===== src/rtl/jstk_spi_responder_if.sv =====
// SPI bus bundle between the joystick master and the responder.
// Mode 0, MSB first, ss active-low, sclk idles low.
interface jstk_spi_responder_if;
  logic ss;
  logic sclk;
  logic mosi;
  logic miso;

  modport master (output ss, output sclk, output mosi, input miso);
  modport slave  (input ss, input sclk, input mosi, output miso);
endinterface


===== src/rtl/jstk_spi_responder.sv =====
// SPI slave answering the 5-byte joystick protocol.
// Every SPI pin is oversampled in the clk domain. Each ss falling edge
// captures a 40-bit reply frame from x_pos/y_pos/btn. Byte 0 from the
// master can command the two LED bits.
module jstk_spi_responder #(
  parameter int SYNC_STAGES = 2,
  parameter int FRAME_BITS  = 40
) (
  input  logic                  clk,
  input  logic                  rst,
  jstk_spi_responder_if.slave   spi,
  input  logic [9:0]            x_pos,
  input  logic [9:0]            y_pos,
  input  logic [2:0]            btn,
  output logic [1:0]            led,
  output logic                  frame_done,
  output logic                  frame_err
);

  localparam logic [5:0] FRAME_LEN = 6'(FRAME_BITS);
  localparam logic [5:0] CNT_MAX   = 6'd63;
  localparam logic [5:0] RX_BITS   = 6'd8;

  typedef enum logic {IDLE, ACTIVE} state_t;

  state_t state, state_next;

  logic [SYNC_STAGES-1:0] ss_sync, sclk_sync, mosi_sync;
  logic                   ss_d, sclk_d;
  logic [SYNC_STAGES:0]   fill;
  logic                   ss_s, sclk_s, mosi_s;
  logic                   ss_fall, ss_rise, sclk_rise, sclk_fall;

  logic                   start, finish, rx_step, tx_step;
  logic [39:0]            tx_shift;
  logic [7:0]             rx_shift;
  logic [5:0]             bit_cnt;
  logic                   miso_q;

  assign ss_s   = ss_sync[SYNC_STAGES-1];
  assign sclk_s = sclk_sync[SYNC_STAGES-1];
  assign mosi_s = mosi_sync[SYNC_STAGES-1];

  assign ss_fall   = ss_d & ~ss_s;
  assign ss_rise   = ~ss_d & ss_s;
  assign sclk_rise = ~sclk_d & sclk_s;
  assign sclk_fall = sclk_d & ~sclk_s;

  assign spi.miso = miso_q;

  // Synchronizer chains, edge-detect copies, and a fill marker that tells when
  // ss_d holds a real pin sample. Without the marker, ss held low through reset
  // would look like a fresh falling edge.
  always_ff @(posedge clk or negedge rst) begin
    if (!rst) begin
      ss_sync   <= '1;
      sclk_sync <= '0;
      mosi_sync <= '0;
      ss_d      <= 1'b1;
      sclk_d    <= 1'b0;
      fill      <= '0;
    end else begin
      ss_sync   <= {ss_sync[SYNC_STAGES-2:0], spi.ss};
      sclk_sync <= {sclk_sync[SYNC_STAGES-2:0], spi.sclk};
      mosi_sync <= {mosi_sync[SYNC_STAGES-2:0], spi.mosi};
      ss_d      <= ss_s;
      sclk_d    <= sclk_s;
      fill      <= {fill[SYNC_STAGES-1:0], 1'b1};
    end
  end

  // Frame state register.
  always_ff @(posedge clk or negedge rst) begin
    if (!rst) state <= IDLE;
    else      state <= state_next;
  end

  // Next-state and datapath strobes. An ss edge takes priority over an sclk edge.
  always_comb begin
    state_next = state;
    start      = 1'b0;
    finish     = 1'b0;
    rx_step    = 1'b0;
    tx_step    = 1'b0;
    case (state)
      IDLE: begin
        if (ss_fall && fill[SYNC_STAGES]) begin
          state_next = ACTIVE;
          start      = 1'b1;
        end
      end
      ACTIVE: begin
        if (ss_rise) begin
          state_next = IDLE;
          finish     = 1'b1;
        end else if (sclk_rise) begin
          rx_step = 1'b1;
        end else if (sclk_fall) begin
          tx_step = 1'b1;
        end
      end
      default: state_next = IDLE;
    endcase
  end

  // Shift registers, bit counter, MISO driver, LED latch and end-of-frame pulses.
  always_ff @(posedge clk or negedge rst) begin
    if (!rst) begin
      tx_shift   <= '0;
      rx_shift   <= '0;
      bit_cnt    <= '0;
      miso_q     <= 1'b0;
      led        <= 2'b00;
      frame_done <= 1'b0;
      frame_err  <= 1'b0;
    end else begin
      frame_done <= 1'b0;
      frame_err  <= 1'b0;
      if (start) begin
        tx_shift <= {x_pos[7:0], 6'b0, x_pos[9:8], y_pos[7:0], 6'b0, y_pos[9:8], 5'b0, btn};
        miso_q   <= x_pos[7];
        rx_shift <= '0;
        bit_cnt  <= '0;
      end
      if (rx_step) begin
        if (bit_cnt < RX_BITS) rx_shift <= {rx_shift[6:0], mosi_s};
        if (bit_cnt != CNT_MAX) bit_cnt <= bit_cnt + 6'd1;
      end
      if (tx_step) begin
        tx_shift <= {tx_shift[38:0], 1'b0};
        miso_q   <= tx_shift[38];
      end
      if (finish) begin
        miso_q <= 1'b0;
        if (bit_cnt == FRAME_LEN) begin
          frame_done <= 1'b1;
          if (rx_shift[7:2] == 6'b100000) led <= rx_shift[1:0];
        end else begin
          frame_err <= 1'b1;
        end
      end
    end
  end

endmodule


===== src/flat_wrapper.sv =====
// flat-port wrapper written by rule: the top's interface ports become plain ports
module jstk_spi_responder_flat 
#(
  parameter int SYNC_STAGES = 2,
  parameter int FRAME_BITS  = 40
)
  (clk, rst, x_pos, y_pos, btn, led, frame_done, frame_err, spi_ss, spi_sclk, spi_mosi, spi_miso);
  jstk_spi_responder_if spi_i ();
  input  logic clk;
  input  logic rst;
  input  logic [9:0] x_pos;
  input  logic [9:0] y_pos;
  input  logic [2:0] btn;
  output logic [1:0] led;
  output logic frame_done;
  output logic frame_err;
  input wire logic [$bits(spi_i.ss)-1:0] spi_ss;
  input wire logic [$bits(spi_i.sclk)-1:0] spi_sclk;
  input wire logic [$bits(spi_i.mosi)-1:0] spi_mosi;
  output wire logic [$bits(spi_i.miso)-1:0] spi_miso;
  assign spi_i.ss = spi_ss;
  assign spi_i.sclk = spi_sclk;
  assign spi_i.mosi = spi_mosi;
  assign spi_miso = spi_i.miso;
  jstk_spi_responder #(.SYNC_STAGES(SYNC_STAGES), .FRAME_BITS(FRAME_BITS)) u_core (.clk(clk), .rst(rst), .spi(spi_i), .x_pos(x_pos), .y_pos(y_pos), .btn(btn), .led(led), .frame_done(frame_done), .frame_err(frame_err));
endmodule

===== config.mk =====
export PLATFORM = ihp-sg13g2
export DESIGN_NAME = jstk_spi_responder_flat
export DESIGN_NICKNAME = d
export VERILOG_FILES = /design/src/rtl/jstk_spi_responder_if.sv /design/src/rtl/jstk_spi_responder.sv /design/src/flat_wrapper.sv
export SDC_FILE = /design/constraint.sdc
export NUM_CORES = 1
export LEC_CHECK = 0
export ABC_AREA = 0
export ABC_CLOCK_PERIOD_IN_PS = 1200
export BUFFER_PORTS_ARGS = -buffer_cell sg13g2_buf_2
export CAP_MARGIN = 0
export CORE_MARGIN = 25
export CORE_UTILIZATION = 50
export CTS_CLUSTER_DIAMETER = 120
export DETAILED_ROUTE_END_ITERATION = 16
export GPL_TIMING_DRIVEN = 1
export PLACE_DENSITY = 0.71
export SKIP_LAST_GASP = 1
export SYNTH_ARGS = -nofsm -noshare
export SYNTH_HDL_FRONTEND = slang
export SYNTH_SLANG_ARGS = --single-unit
export TNS_END_PERCENT = 10

===== constraint.sdc =====
create_clock -name clk -period 1.2 [get_ports clk]
set_input_delay 0.24 -clock clk [delete_from_list [all_inputs] [get_ports clk]]
set_output_delay 0.24 -clock clk [all_outputs]
set_load 0.02 [all_outputs]

Word-level counts from Yosys, hierarchy flattened
Index checks and enable logic that the tools add are counted.
W data, S select, Z words.

storage, ports and cells
  input port bits = 28
  output and inout port bits = 5
  flip-flop bits (word level) = 70
  logic and storage cells = 60

operators by class
  eq/ne operators = 3
  reduce and logical (&&, ||, !) cells = 4
  bitwise gates (word level) = 9
  multiplexer cells = 28
  $lt $le $gt $ge = 1
  add/sub/neg operators = 1

operators with widths
  kind                   number
  $mux W39               2
  $mux W8                3
  $mux W1                19
  $mux W6                3
  $eq A6 B6 Y1 const B   2
  $add A6 B1 Y6 const B  1
  $lt A6 B4 Y1 const B   1
  $ne A6 B6 Y1 const B   1
  $not A1 Y1             5
  $and A1 B1 Y1          4
  $reduce_and A3 Y1      1
  $reduce_bool A3 Y1     1
  $pmux W1 S2            1
  $reduce_bool A2 Y1     1
  $logic_and A1 B1 Y1    1

Depth between registers and ports, before layout
Gate-level depths: netlist of run 1.

  depth after elaboration = 8
  gate-level depth with buffers = 6
  mapped depth without buffers = 4

Worst setup path before layout of run 1
No wires, ideal clock.

  path type = reg2reg
  from = register u_core.bit_cnt[4]
  to = register u_core.led[0]
  buffers on the path = 0
  path slack = 212 ps
  arrival time = 869 ps
  clock period less this slack = 988 ps
  required time = 1081 ps
  cell stages (with the launch flop) = 5
  library setup time = 119 ps
  cells stage by stage = dfrbpq_1 > or4_1 > nor3_2 > nand4_1 > mux2_1

on the way
  longest elaborated chain between the ends = 2

RTL lines
  item                         line                       text
  from (decl)                  jstk_spi_responder.sv:37   logic [5:0] bit_cnt;
  from (signal assigned)       jstk_spi_responder.sv:127  if (bit_cnt != CNT_MAX) bit_cnt <= bit_cnt + 6'd1;
  $eq A6 B6 Y1                 jstk_spi_responder.sv:135  if (bit_cnt == FRAME_LEN) begin
  $reduce_and A3 Y1 (no line)  -
  to (signal assigned)         jstk_spi_responder.sv:137  if (rx_shift[7:2] == 6'b100000) led <= rx_shift[1:0];
  to (decl)                    jstk_spi_responder.sv:15   output logic [1:0] led,

No other way between the ends.
A chain may end at the register's enable or synchronous reset.

Worst setup path in the final report of run 1
  from = register u_core.state
  to = register u_core.tx_shift[38]

on the way
  longest elaborated chain between the ends = 2
  elaborated cells on any way between the ends = 4
  classes of those cells = mux (3); reduce/logical (1)

RTL lines
  item                                                   line                       text
  from (decl)                                            jstk_spi_responder.sv:26   state_t state, state_next;
  from (signal assigned)                                 jstk_spi_responder.sv:75   else state <= state_next;
  $mux W1                                                jstk_spi_responder.sv:85   case (state)
  $mux W39 / $reduce_bool A2 Y1 (equally long branches)  -
  to (signal assigned)                                   jstk_spi_responder.sv:120  tx_shift <= {x_pos[7:0], 6'b0, x_pos[9:8], y_pos[7:0], 6'b0, y_pos[9:8], 5'b0, btn};
  to (signal assigned)                                   jstk_spi_responder.sv:130  tx_shift <= {tx_shift[38:0], 1'b0};
  to (decl)                                              jstk_spi_responder.sv:35   logic [39:0] tx_shift;

Parallel ways exist; a longest one is shown, timed or not.

==> metrics, run 1 <==
outcome complete, but fails checks; failing checks fanout limit; Core ar. 0.01005 mm²; peak supply drop 8369 µV; WP data required 1400 ps; share of cells above drive strength 1 18.16%; GP Congestion ~0.48; sequential fraction of the synthesis area 64.52%; Worst Hold Class input pin to flop; CP arrival 1310 ps; CP Launch Type flop; fmax ~900 MHz; Filler cells 518; max incr delay on CP 210 ps; crit-path cells inv_1, nor4_2, buf_2, buf_1, a22oi_1, o21ai_1; CTS tree done; period utilisation layout 92.05%; hold endpoint u_core.tx_shift[0]; final design utilization 62.46%; Final Slew Violations 0; Hold Crit Depth 3; DR vias 2158; FF-to-FF setup slack 100 ps; I/O Buffers 32; Setup-failing EPs final 0; CTS sink cnt 70; drt drc 0; dominant cells by area after synthesis dfrbpq_1 (65%), o21ai_1 (8.5%), nand2_1 (5.5%); CTS root buffer buf_4; Hold Fails Final Rpt 0; Layout Skew 2.641 ps; Die ar. 0.02344 mm²; clk buf depth 2; die height 153.1 µm; headroom to the max-slew limit 90.54%; worst skew pair latency 330 ps; worst reg2reg endpoint u_core.tx_shift[38]; drt first pass iters 4; first-pass GRT wire length 14040 µm; TritonCTS Buffers 17; tap cells 0; n_diodes 0; footprint of the multi-input gates 0.001475 mm²; setup_tns 0 ps; clk slew on worst S/H paths about 30 ps; WL/cell 22.79 µm; WL final approximately 8400 µm; synth unique cells 31; R2R cell count 6; worst hold start btn[0]; die width 153.1 µm; Syn Std Cell Area between 0.005 and 0.006 mm²; Register Area 0.003429 mm²; Area Growth Syn to Fin 18.05%; max-fanout violation count 1; initial antenna violation count 0; Max-Cap Viols 0; DP HPWL 6189 µm; DR vias/cell around 5.8; worst-margin pin slew around 240 ps; critical path's slowest cell dfrbpq_1; PD cells 917.6 mW/mm²; Yosys reg bits 70; pin count of the biggest net entering global routing 17; top-count cell post-synth dfrbpq_1; nets 389; Starting Density 52.91%; Critical Path Fanout Max 8; Avg Cell Area, Syn 18.92 µm²; Synthesized Nets approximately 310; vias in the first global route around 2300; Period minus WS final 1105 ps; CP top delay family buffers and inverters; Post-Synthesis Cells 281; unrepaired setup endpoints after global routing true; DRT antenna net count 0; H-tree depth 4; Commonest cells post-synth dfrbpq_1 (70), o21ai_1 (50), inv_1 (44); worst r2r src u_core.state; 1st-iter DRT viols 101; synth warn 1; Critical path buffers and inverters 3; Setup CP Type flop to flop; area leader, netlist dfrbpq_1; GRT Util Overall 5.286%; Cell Rows 26; kind of end point of the critical path flop; leakage between 200 and 300 nW; remaining global-route overflow 0; Main synth FF type dfrbpq_1; Top Ports 33; Yosys top cell area share 64.52%
[routing by layer]
layer | wire length [µm] | track usage (%)
Metal5 | 0 | 0
Metal4 | 122 | 0
Metal3 | 3437 | 7.680
Metal2 | 4851 | 14.23
[flip-flops by register name, indices dropped and copies added (netlist names)]
name	flops
u_core.ss_d	1
u_core.sclk_sync	2
u_core.frame_done	1
u_core.ss_sync	2
u_core.sclk_d	1
u_core.mosi_sync	2
u_core.rx_shift	8
u_core.tx_shift	39
u_core.bit_cnt	6
u_core.fill	3
u_core.frame_err	1
u_core.led	2
u_core.state	1
u_core.spi.miso	1
[power breakdown]
group | internal, mW | switching, mW
clock network | 1.03 | 0.626
logic | 0.183 | 0.211
registers | 3.59 | 0.117
total | 4.80 | 0.954
[placed cells by master, fill, tap and decap left out, types with 2 or more instances in the layout]
cell type / count
nand3b_1: 2
and2_1: 3
buf_8: 18
nand2_1: 40
mux2_1: 4
nor4_2: 2
buf_2: 41
nor2_1: 2
dfrbpq_1: 70
nand2b_1: 2
a22oi_1: 22
nor3_2: 2
nand4_1: 5
and3_1: 2
nor3_1: 3
dlygate4sd3_1: 3
a21oi_1: 3
inv_1: 54
o21ai_1: 50
buf_1: 29
[worst register-to-register path, stage delays in order (launching register included)]
cell	delay (ps)
dfrbpq_1	210
inv_1	110
nor4_2	150
buf_2	160
buf_1	170
a22oi_1	110
o21ai_1	50
[cell type report]
cell class                      instances  share of cell area [%]
Sequential cell                        70                   54.64
Multi-Input combinational cell        152                   23.50
Timing Repair Buffer                   75                   10.81
Clock buffer                           17                   6.245
Inverter                               44                   3.816
Clock inverter                         10                  0.8673
Tie cell                                1                  0.1156
[kinds of logic (layout without fill, tap and decap cells)]
logic type / count (synthesis) / count (layout) / share of synthesized area [%]
mux: 4 / 4 / 1.365
compound gates: 76 / 76 / 13.77
buf+inv: 58 / 146 / 7.646
other cells: 1 / 1 / 0.1365
xor+xnor: 1 / 1 / 0.2731
simple gates: 71 / 71 / 12.29
flops: 70 / 70 / 64.52
[through the flow]
stage | setup WS [ps] | hold WS, ps | cell area (µm²) | instances | total power [mW]
floorplan | 211.8 | 183.6 | 5316 | 281 | 3.958
global placement | 106.8 | 183.8 | 5773 | 339 | 4.103
detailed placement | 53.49 | 184.8 | 5773 | 339 | 4.128
CTS | 25.50 | 75.36 | 6269 | 369 | 5.797
global route | -25.99 | 74.18 | 6276 | 369 | 5.987
finish | 95.44 | 82.48 | 6276 | 369 | 5.759
[worst max path at each step]
| stage | slack [ps] | cells after the start | end | startpoint |
|---|---|---|---|---|
| after floorplan | 210 | 4 | u_core.led[0] | u_core.bit_cnt[4] |
| after global placement | 110 | 6 | u_core.tx_shift[38] | u_core.state |
| after detailed placement | 50 | 6 | u_core.tx_shift[38] | u_core.state |
| after CTS | 30 | 6 | u_core.tx_shift[36] | u_core.state |
| after global routing | -30 | 6 | u_core.tx_shift[38] | u_core.state |
| final | 100 | 6 | u_core.tx_shift[38] | u_core.state |
[what timing repair did]
action                                  4_1_cts  5_1_grt
endpoints found under the setup margin        0       38
hold buffers                                  3        0
hold endpoints to repair                      3        0
setup buffers                                 0        0
resized for setup                             0        4
Power figures use the tool's default switching activity.
==> run 2: changes to the inputs <==
Settings changed: BUFFER_PORTS_ARGS -buffer_cell sg13g2_buf_2 to not set, DONT_BUFFER_PORTS set to 1, PLACE_DENSITY 0.71 to 0.68.
==> metrics, run 2 (synthesis gave the netlist of run 1 again) <==
outcome complete, but fails checks; failing checks fanout limit; I/O Buffers 0 (-100%); Filler cells 507 (-2.1%); Metal4 wire length 53 µm (-57%); Top Metal Used Metal4; vias in the first global route 1967 (-13%); Cell Rows 26 (unchanged); worst hold slack 9.519 ps (-72.96 ps); most common cell after layout, fill and taps aside dfrbpq_1; headroom to the max-slew limit 88.90% (-1.6 points); drt drc 0 (unchanged); Setup-failing EPs final 0 (unchanged); leakage 294.3 nW (+9.1%); worst skew pair latency 330 ps (about the same); clk buf depth 2 (unchanged); max-fanout violation count 1 (unchanged); GP Congestion 0.4935 (+2.2%); Critical Path Fanout Max 8 (unchanged); Top Ports 33 (unchanged); Final Slew Violations 0 (unchanged); initial antenna violation count 0 (unchanged); final design utilization 58.63% (-3.8 points); Period minus WS final 1091 ps (-13.64 ps); WP data required 1400 ps (about the same); Metal3 wire len 3366 µm (-2.1%); Area Growth Syn to Fin 10.82%; kind of end point of the critical path flop; CP Launch Type flop; PnR worst setup slack 109.1 ps (+13.64 ps); R2R cell count 6 (unchanged); CTS sink cnt 70 (unchanged); biggest regs u_core.tx_shift: 39 flops, u_core.rx_shift: 8 flops, u_core.bit_cnt: 6 flops; DR vias/cell 5.975 (+2.2%); WL/cell 23.26 µm (+2.1%); CP arrival 1290 ps (-20 ps); final instance area 0.005891 mm² (-6.1%); CTS root buffer buf_4; Max-Cap Viols 0 (unchanged); die height 153.1 µm (unchanged); Finished Layout Cells 326 (-12%); pin count of the biggest net entering global routing 71 (+54); 1st-iter DRT viols 87 (-14%); GRT Util Overall 4.710% (-0.58 points); share of cells above drive strength 1 9.816% (-8.3 points); Setup CP Type flop to flop; remaining global-route overflow 0 (unchanged); period utilisation layout 90.91% (-1.1 points); CTS tree done; Layout Skew 3.321 ps (+0.6795 ps); Hold Fails Final Rpt 0 (unchanged); WL final 7584 µm (-9.8%); dpl ws 58.44 ps (+4.954 ps); Die ar. 0.02344 mm² (unchanged); Biggest register u_core.tx_shift; DRT Metal2 WL 4164 µm (-14%); Starting Density 52.91% (unchanged); worst-margin pin slew 278.3 ps (+41.00 ps); nets 346 (-11%); Post-Place Cells 296 (-13%); unrepaired setup endpoints after global routing true; tap cells 0 (unchanged); peak supply drop 6282 µV (-25%); clk slew on worst S/H paths 30 ps (about the same); DP HPWL 5195 µm (-16%); n_diodes 0 (unchanged); drt first pass iters 4 (unchanged); setup bufs post-CTS 0 (unchanged); number of flip-flops in the largest register 39 (unchanged); Core ar. 0.01005 mm² (unchanged); placed inst area 0.005389 mm² (-6.7%); DRT antenna net count 0 (unchanged); Worst Hold Class input pin to async pin; fmax 916.7 MHz (+1.3%); TritonCTS Buffers 17 (unchanged); DR vias 1948 (-9.7%); PD cells 963.1 mW/mm² (+5.0%); first-pass GRT wire length 12210 µm (-13%); die width 153.1 µm (unchanged); H-tree depth 4 (unchanged); most frequent cells in the layout dfrbpq_1 (70), inv_1 (54), o21ai_1 (50)
run 2: cell type report:
type	instances	area, µm²	area share [%]
clock buffers	17	391.9	6.652
clock inverters	10	54.43	0.9239
inverters	44	239.5	4.065
multi-input cells	152	1475	25.04
flip-flops and latches	70	3429	58.21
tie cells	1	7.258	0.1232
repair buffers	32	293.9	4.989
run 2: worst max-delay path, stage by stage (launching register included):
cell      delay (ps)
dfrbpq_1         200
inv_1            110
nor4_2           170
buf_2            160
buf_1            180
a22oi_1           90
o21ai_1           50
run 2: through the flow:
stage,power [mW],setup TNS (ps)
global route,5.892,-27.98
floorplan,3.958,0
global placement,4.031,0
detailed placement,4.041,0
finish,5.674,0
CTS,5.714,0
run 2: repair_timing:
action	4_1_cts	5_1_grt
endpoints found under the setup margin	0	19
gates resized for setup	0	4
hold buffers	3	0
endpoints found under the hold margin	3	0
run 2: final timing paths:
| path | start | to | slack (ps) |
|---|---|---|---|
| max in group asynchronous | rst | u_core.sclk_sync[0] | 1120 |
| worst max-delay path | u_core.state | u_core.tx_shift[22] | 110 |
| worst max register to register | u_core.state | u_core.tx_shift[22] | 110 |
| worst min-delay path | rst | u_core.tx_shift[19] | 10 |
| min in group clk | btn[0] | u_core.tx_shift[0] | 20 |
| worst min register to register | u_core.ss_sync[0] | u_core.ss_sync[1] | 190 |
run 2: power breakdown:
part | switching, mW | total (mW) | internal [mW]
clock network | 0.626 | 1.65 | 1.03
registers | 0.118 | 3.71 | 3.59
logic | 0.159 | 0.307 | 0.148
total | 0.903 | 5.67 | 4.77
run 2: layer usage:
metal   up-vias  GRT usage [%]
Metal2      854          12.13
Metal5        -              0
Metal1     1076              -
Metal3       18          7.265
Metal4        0              0
